File: src/rtl/uart_rx.sv
// 8N1 UART receiver: two-flop synchroniser, mid-bit sampling, stop-bit check.
// valid/frame_err strobe HALF+9*DIV+3 clocks after the falling start edge; no backpressure (one-byte holding register).
module uart_rx #(
    parameter int CLK_FREQ  = 25000000,
    parameter int BAUD_RATE = 9600
) (
    input  logic       clk,
    input  logic       rst,
    input  logic       rx,
    output logic [7:0] data,
    output logic       valid,
    output logic       frame_err,
    output logic       busy
);

    localparam int DIV  = CLK_FREQ / BAUD_RATE;
    localparam int HALF = DIV / 2;
    localparam int CW   = $clog2(DIV);
    localparam logic [CW-1:0] CNT_HALF = CW'(HALF);
    localparam logic [CW-1:0] CNT_LAST = CW'(DIV - 1);

    typedef enum logic [2:0] {
        S_IDLE,
        S_START,
        S_DATA,
        S_STOP,
        S_BREAK
    } state_t;

    state_t          state_q, state_d;
    logic [CW-1:0]   cnt_q, cnt_d;
    logic [2:0]      idx_q, idx_d;
    logic [7:0]      shift_q, shift_d;
    logic [7:0]      data_q, data_d;
    logic            valid_q, valid_d;
    logic            ferr_q, ferr_d;
    logic            rx_s1_q, rx_s1_d;
    logic            rx_s_q, rx_s_d;

    always_ff @(posedge clk) begin
        if (rst) begin
            state_q <= S_IDLE;
            cnt_q   <= '0;
            idx_q   <= '0;
            shift_q <= '0;
            data_q  <= '0;
            valid_q <= 1'b0;
            ferr_q  <= 1'b0;
            rx_s1_q <= 1'b1;
            rx_s_q  <= 1'b1;
        end else begin
            state_q <= state_d;
            cnt_q   <= cnt_d;
            idx_q   <= idx_d;
            shift_q <= shift_d;
            data_q  <= data_d;
            valid_q <= valid_d;
            ferr_q  <= ferr_d;
            rx_s1_q <= rx_s1_d;
            rx_s_q  <= rx_s_d;
        end
    end

    always_comb begin
        state_d = state_q;
        cnt_d   = cnt_q;
        idx_d   = idx_q;
        shift_d = shift_q;
        data_d  = data_q;
        valid_d = 1'b0;
        ferr_d  = 1'b0;
        rx_s1_d = rx;
        rx_s_d  = rx_s1_q;

        unique case (state_q)
            S_IDLE: begin
                if (!rx_s_q) begin
                    cnt_d   = '0;
                    state_d = S_START;
                end
            end
            S_START: begin
                // Re-check the line mid start bit so short glitches are rejected.
                if (cnt_q == CNT_HALF) begin
                    cnt_d = '0;
                    if (rx_s_q) begin
                        state_d = S_IDLE;
                    end else begin
                        idx_d   = '0;
                        state_d = S_DATA;
                    end
                end else begin
                    cnt_d = cnt_q + 1'b1;
                end
            end
            S_DATA: begin
                if (cnt_q == CNT_LAST) begin
                    cnt_d   = '0;
                    shift_d = {rx_s_q, shift_q[7:1]};
                    idx_d   = idx_q + 3'd1;
                    if (idx_q == 3'd7) begin
                        state_d = S_STOP;
                    end
                end else begin
                    cnt_d = cnt_q + 1'b1;
                end
            end
            S_STOP: begin
                if (cnt_q == CNT_LAST) begin
                    cnt_d = '0;
                    if (rx_s_q) begin
                        data_d  = shift_q;
                        valid_d = 1'b1;
                        state_d = S_IDLE;
                    end else begin
                        ferr_d  = 1'b1;
                        state_d = S_BREAK;
                    end
                end else begin
                    cnt_d = cnt_q + 1'b1;
                end
            end
            S_BREAK: begin
                // A line held low must return high before another start is accepted.
                cnt_d = cnt_q + 1'b1;
                if (rx_s_q) begin
                    state_d = S_IDLE;
                end
            end
            default: begin
                state_d = S_IDLE;
            end
        endcase
    end

    assign data      = data_q;
    assign valid     = valid_q;
    assign frame_err = ferr_q;
    assign busy      = (state_q != S_IDLE);

endmodule
File: config.mk
export PLATFORM = asap7
export DESIGN_NAME = uart_rx
export DESIGN_NICKNAME = d
export VERILOG_FILES = /design/src/rtl/uart_rx.sv
export SDC_FILE = /design/constraint.sdc
export NUM_CORES = 1
export LEC_CHECK = 0
export BUFFER_PORTS_ARGS = -buffer_cell BUFx2_ASAP7_75t_R
export CAP_MARGIN = 10
export CORE_ASPECT_RATIO = 2
export CORE_MARGIN = 1.5
export CORE_UTILIZATION = 45
export CORNER = TC
export DETAILED_ROUTE_END_ITERATION = 10
export HOLD_SLACK_MARGIN = 10.0
export SLEW_MARGIN = 20
export SYNTH_ARGS = -nofsm -noshare
export SYNTH_HDL_FRONTEND = slang
export SYNTH_SLANG_ARGS = --single-unit
File: constraint.sdc
# times in ps, capacitances in fF
create_clock -name clk -period 314 [get_ports clk]
set_input_delay 31.4 -clock clk [delete_from_list [all_inputs] [get_ports clk]]
set_output_delay 31.4 -clock clk [all_outputs]
set_load 1 [all_outputs]
## Word level (Yosys, flattened, before mapping)

Cells that the tools add are included.

| operators by class | value |
|---|---|
| multiplexer cells | 19 |
| shift-type cells | 0 |
| div/mod/pow operators | 0 |
| bitwise logic cells | 2 |
| magnitude comparators | 0 |
| eq/ne operators | 14 |
| multiply operators | 0 |
| add/subtract/negate cells | 2 |
| reduce and logical (&&, ||, !) cells | 11 |

Operator list:

| kind | count |
|---|---|
| $pmux W12 S4 | 1 |
| $mux W12 | 3 |
| $mux W3 | 10 |
| $pmux W3 S5 | 1 |
| $ne A2 B2 Y1 const B | 7 |
| $add A12 B1 Y12 const B | 1 |
| $eq A12 B11 Y1 const B | 1 |
| $eq A12 B12 Y1 const B | 1 |
| $eq A3 B2 Y1 const B | 2 |
| $eq A3 B3 Y1 const B | 2 |
| $pmux W3 S2 | 1 |
| $reduce_and A6 Y1 | 1 |
| $reduce_and A2 Y1 | 2 |
| $reduce_and A4 Y1 | 1 |
| $reduce_bool A4 Y1 | 1 |
| $add A3 B1 Y3 const B | 1 |
| $eq A3 B1 Y1 const B | 1 |
| $logic_not A3 Y1 | 1 |
| $reduce_and A3 Y1 | 1 |
| $reduce_bool A3 Y1 | 1 |
| $reduce_or A3 Y1 | 1 |
| $mux W1 | 2 |
| $mux W2 | 1 |
| $not A1 Y1 | 2 |
| other kinds (2) | 2 |

| storage, ports and cells | value |
|---|---|
| word-level logic and storage cells | 57 |
| bits in registers | 38 |
| memories kept | 0 |
| RAM bits | 0 |
| memory bits (read-only) | 0 |
| input bits | 3 |
| bits in latches | 0 |

## Longest topological paths before layout

Gate-level depths: netlist (run 1).

| depth | value |
|---|---|
| depth in word-level cells | 4 |
| mapped depth | 9 |
| gate-level depth less buffers | 6 |

## Worst setup path after synthesis (run 1)

OpenSTA, ideal clock, no wires.

| timing path | value |
|---|---|
| kind | reg2reg |
| start | register state_q[0] |
| end | register cnt_q[11] |
| stages on the path, launching flop included | 9 |
| arrival | 277.1 ps |
| path slack | 22.1 ps |
| cells stage by stage | DFFHQNx1 BUFx6f AND3x1 AO21x2 OR5x1 BUFx3 OR4x1 XNOR2x1 AND2x4 |

| on the way | value |
|---|---|
| word-level cells in the longest chain between the ends | 4 |

Ends and longest elaborated chain:

| what | RTL line | source |
|---|---|---|
| from (decl) | 30 | `state_t state_q, state_d;` |
| from (signal assigned) | 52 | `state_q <= state_d;` |
| $eq A3 B2 Y1 | 75 | `unique case (state_q)` |
| $reduce_or A2 Y1 (no line) | -- |  |
| $reduce_bool A4 Y1 (no line) | -- |  |
| $reduce_and A2 Y1 (no line) | -- |  |
| to (signal assigned) | 53 | `cnt_q <= cnt_d;` |
| to (decl) | 31 | `logic [CW-1:0] cnt_q, cnt_d;` |

Parallel ways exist; a longest one is shown, timed or not.
A chain may end at the register's enable or synchronous reset.

## Worst setup path in the final report (run 1)

| timing path | value |
|---|---|
| start | register state_q[1] |
| end | register cnt_q[11] |

Same word-level chain as after synthesis.

==> results of run 1 <==
==> flip-flops by register name (all words and copies together), names as in the netlist <==
register   flops
cnt_q         12
data           8
frame_err      1
idx_q          3
rx_s1_q        1
rx_s_q         1
shift_q        8
state_q        3
valid          1
==> worst max-delay path, delay by kind of cell (launching register included) <==
| family | cells | cell delay [ps] |
|---|---|---|
| flip-flops | 1 | 81 |
| AND/OR/NAND/NOR | 4 | 153 |
| AO/OA/AOI/OAI | 1 | 35 |
| XOR/XNOR | 1 | 18 |
==> kinds of logic after synthesis <==
logic type      Yosys count  share of synthesized area (%)
compound gates           43                           18.6
flops                    38                           41.3
buf+inv                  47                           10.6
xor+xnor                  4                           2.45
simple gates             77                           27.0
==> routing by layer <==
metal / up-vias / wire length (µm)
M3: 71 / 287
M2: 964 / 143
M5: 0 / 11
M6: 0 / 0
M7: - / 0
M4: 15 / 23
M1: 752 / -
==> cell type report <==
type                       count  area [µm²]  share of cell area [%]
tap                           78        2.27                    7.41
clock buffer                   6       0.481                    1.57
inverter                      33        1.44                    4.71
clock inverter                 2       0.146                   0.475
sequential                    38        11.1                    36.1
timing repair buffer          30        2.36                    7.70
multi-input combinational    124        12.9                    42.0
==> path summary, 6_finish.rpt <==
kind                                    to  depth (start not counted)
worst max register to register   cnt_q[11]                          6
worst min register to register      rx_s_q                          1
worst min-delay path            state_q[1]                          4
worst max-delay path             cnt_q[11]                          6
==> synth_stat cells, drive strengths merged, types with 2 or more instances <==
| cell | count |
|---|---|
| AO21 | 8 |
| OR3 | 7 |
| OR2 | 4 |
| OA211 | 21 |
| AND4 | 10 |
| XNOR2 | 4 |
| BUF | 14 |
| AND2 | 7 |
| OAI21 | 6 |
| AOI21 | 3 |
| NOR2 | 3 |
| OA21 | 2 |
| INV | 33 |
| OR4 | 6 |
| OR5 | 2 |
| DFFHQN | 38 |
| NAND2 | 24 |
| AND3 | 12 |
==> timing repair <==
item,4_1_cts,5_1_grt
endpoints found under the setup margin,0,0
hold buffers,5,0
endpoints found under the hold margin,4,0
==> report_power, final <==
group	internal [mW]	switching, mW
registers	0.154	0.0106
logic	0.0394	0.0459
clock network	0.0246	0.0500
total	0.218	0.106
==> through the flow <==
stage | util [%] | hold WS, ps | std cells | setup slack, ps
3_5_place_dp | 52.2 | 47.6 | 298 | 23.4
4_1_cts | 53.9 | 23.7 | 311 | 17.4
6_report | 53.9 | 24.9 | 311 | 13.4
5_1_grt | 53.9 | 24.9 | 311 | 6.03
3_3_place_gp | 52.2 | 46.7 | 298 | 27.0
2_1_floorplan | - | 26.1 | 209 | 22.1
==> reports/qor.yml, run 1 <==
status: "finished, final reports clean"
place.gp.congestion: 0.517
cpPeakStageDelay_ps: 81
rsz0062_at_grt: "false"
final_area_um2: 30.7
r2r_start: "state_q[1]"
htreeDepth: 2
m3_usage_pct: 13.0
clk-insertion-delay-late_ps: 55
m2_usage_pct: 8.55
via_count: 1802
n_antenna_cell: 0
cts_root_buffer: "BUFx2"
via_per_inst: 5.79
cp.required_ps: 357
fin_crit_sh_pct: 95.7
p_per_area_nw_per_um2: 10600
final_common_cell: "DFFHQNx1"
syn_nets: 212
synthFlopType: "DFFHQNx1"
drtIter0Drc: 34
p_leak_nw: 28.7
drive_gt1_share_pct: 33.5
clkTransAtPathRegs_ps: 37
dpl.hpwl_um: 370
ys_types: 30
wirelength_um: 467
use_m4_pct: 1.54
cts_tree: "built"
synth_area_um2: 26.8
hold_viol: 0
io_buffers: 13
syn_area_per_cell_um2: 0.128
area_growth_pct: 14.5
synth_area_leaders: "DFFHQNx1, OA211x2, NAND2x1"
nets: 235
crit_chain: "AND3x1 -> AO21x2 -> OR5x1 -> OR4x1 -> XNOR2x1 -> AND2x4"
crit_type: "register to register"
post_cts_resized: 0
fp.dieH_um: 13.9
die_area_um2: 118
clock.fmax_mhz: 3330
layout_common_cells: "DFFHQNx1, INVx1, NAND2x1, BUFx2, OA211x2"
cp-start-kind: "register"
power.total_mw: 0.324
core_area_um2: 56.9
yosysTopAreaCell: "DFFHQNx1"
floorplan.initialDensity_pct: 47.1
ir_drop_v: 0.00627
yosysWarnings: 1
maxSlewHeadroom_pct: 79.5
netlist_instances: 209
grt_busiest_layer: "M3"
wire_per_inst_um: 1.50
clock-sinks: 38
period_needed_ps: 301
postPlaceCellArea_um2: 29.7
cp_max_fo: 8
pin_count: 14
route.detailed.drc: 0
setup_violations: 0
ctsLongestPathBuffers: 2
grt_pass1_wl_um: 792
cp-end-kind: "register"
ys_seq_area_share_pct: 41.3
die_w_um: 8.46
ys_ff_latch: 38
cts_setup_buffers: 0
first_pass_iters: 2
holdCritStartpoint: "rst"
async_flop_share_pct: 0
r2r_slack_ps: 13
grt_use_total_pct: 5.27
arrival_ps: 344
setup_tns_ps: 0
grt_overflow: 0
synth_largest_type_area_fraction_pct: 41.3
rows: 39
cts_buffers: 5
slowest_stage: "DFFHQNx1"
grt_max_degree: 20
grt_pass1_vias: 1813
fillers: 316
worst_pin_slew_ps: 65.7
holdCritPathClass: "input port to register"
final_antenna_net_count: 0
startpoint: "state_q[1]"
slew_viol_final: 0
cap_viol_max_count: 0
clock_skew_ps: 5.45
Power figures use the tool's default switching activity.
==> inputs of run 2 (changes only) <==
- clock period: 314 -> 365 ps (I/O delays scaled with it)
==> run 2 against run 1 <==
Net effect:
- count of clock-buffer cells in the layout rose by 1
- sequential power shrank 13%
- non-clock buffer count fell by 10
- via count fell by 5.4%
- maximum frequency decreased by 6.2%
- core utilization is 1.0 points lower
- wire length fell by 3.0%
- sequential share of layout area rose by 0.68 points
- cell count decreased by 3.2%
- largest cell class unchanged
- highest routed layer unchanged
==> reports/qor.yml, run 2 (same netlist as run 1, synthesis figures left out) <==
status: "finished, final reports clean"
die_area_um2: 118
rsz0062_at_grt: "false"
n_antenna_cell: 0
drtIter0Drc: 29
slowest_stage: "DFFHQNx1"
drive_gt1_share_pct: 30.5
crit_type: "register to register"
cts_buffers: 5
grt_max_degree: 20
arrival_ps: 366
dpl.hpwl_um: 361
ctsLongestPathBuffers: 2
wirelength_um: 453
grt_overflow: 0
grt_pass1_wl_um: 767
cpPeakStageDelay_ps: 85
final_area_um2: 30.1
pre_cts_slack_ps: 48.3
cts_root_buffer: "BUFx2"
clock-sinks: 38
final_antenna_net_count: 0
hold_viol: 0
setup_tns_ps: 0
fp.dieH_um: 13.9
pin_count: 14
final_common_cell: "DFFHQNx1"
slew_viol_final: 0
first_pass_iters: 2
clk-insertion-delay-late_ps: 55
postPlaceCellArea_um2: 29.0
maxSlewHeadroom_pct: 76.2
crit_family: "simple AND/OR/NAND/NOR gates"
core_area_um2: 56.9
r2r_end: "cnt_q[11]"
route.detailed.drc: 0
via_count: 1705
fin_ws_ps: 44.7
largest_reg_flops: 12
via_per_inst: 5.66
p_per_area_nw_per_um2: 9650
cp-start-kind: "register"
layout_common_cells: "DFFHQNx1, INVx1, NAND2x1, OA211x2, BUFx2"
path_depth: 6
fin_crit_sh_pct: 87.8
ir_drop_v: 0.00490
clkTransAtPathRegs_ps: 35
worst_pin_slew_ps: 76.1
clock.fmax_mhz: 3120
grt_use_total_pct: 5.15
post_cts_resized: 0
ff2ff_path_depth: 6
period_needed_ps: 320
hold_ws_ps: 16.1
htreeDepth: 2
io_buffers: 13
multi_input_area_um2: 12.9
setup_violations: 0
wire_per_inst_um: 1.50
rows: 39
die_w_um: 8.46
nets: 225
p_leak_nw: 27.5
power.total_mw: 0.290
ff_latch_area_um2: 11.1
startpoint: "state_q[0]"
crit_buf_inv: 0
r2r_slack_ps: 45
crit_path_end: "cnt_q[11]"
clock_skew_ps: 5.37
cap_viol_max_count: 0
cp_max_fo: 10
regMostFlops: "cnt_q"
cp-end-kind: "register"
fillers: 314
area_growth_pct: 12.4
r2r_start: "state_q[0]"
holdCritPathClass: "input port to register"
grt_pass1_vias: 1708
cp.required_ps: 411
place.gp.congestion: 0.494
cts_tree: "built"
cts_setup_buffers: 0
crit_chain: "AND3x1 -> AO21x2 -> OR5x1 -> OR4x1 -> XNOR2x1 -> AND2x4"
floorplan.initialDensity_pct: 47.1
run 2: changes by cell type in the layout (fill, tap and decap cells not counted), sizes merged:
cell / previous run / this run
BUF: 36 / 27
INV: 35 / 34
run 2: what timing repair did:
action	CTS	global route
hold buffers	2	1
setup endpoints to repair	0	0
hold endpoints to repair	4	1
run 2: metal layers:
layer | global-route usage [%] | routed length (µm)
M7 | 0 | 0
M6 | 0 | 0
M5 | 2.01 | 13
M4 | 1.54 | 17
M3 | 12.3 | 273
M2 | 8.72 | 149
run 2: worst min path at each step:
stage                        from        to  slack, ps  cells past startpoint
after floorplan               rst  idx_q[1]         31                      1
after global placement    rx_s1_q    rx_s_q         46                      1
after detailed placement  rx_s1_q    rx_s_q         46                      1
after CTS                     rst  idx_q[1]         11                      3
after global routing           rx   rx_s1_q         13                      3
final                          rx   rx_s1_q         16                      3
run 2: area by class of cell:
type                       instances  share of cell area, %
clock buffer                       7                   2.57
clock inverter                     1                  0.242
inverter                          33                   4.79
multi-input combinational        124                   42.8
sequential                        38                   36.8
tap                               78                   7.55
timing repair buffer              20                   5.23
run 2: where the power goes:
| part | total [mW] | internal, mW | switching [mW] |
|---|---|---|---|
| registers | 0.143 | 0.132 | 0.0108 |
| logic | 0.0682 | 0.0316 | 0.0365 |
| clock network | 0.0791 | 0.0379 | 0.0412 |
run 2: worst reg2reg max path, delay by kind of cell (launching register included):
| family | cells | stage delay (ps) |
|---|---|---|
| simple gates | 4 | 176 |
| compound gates | 1 | 35 |
| xor+xnor | 1 | 17 |
| flops | 1 | 85 |
run 2: through the flow:
step	util [%]	std cells
floorplan	-	209
global placement	51.1	290
detailed placement	51.1	290
CTS	52.8	300
global route	52.9	301
finish	52.9	301
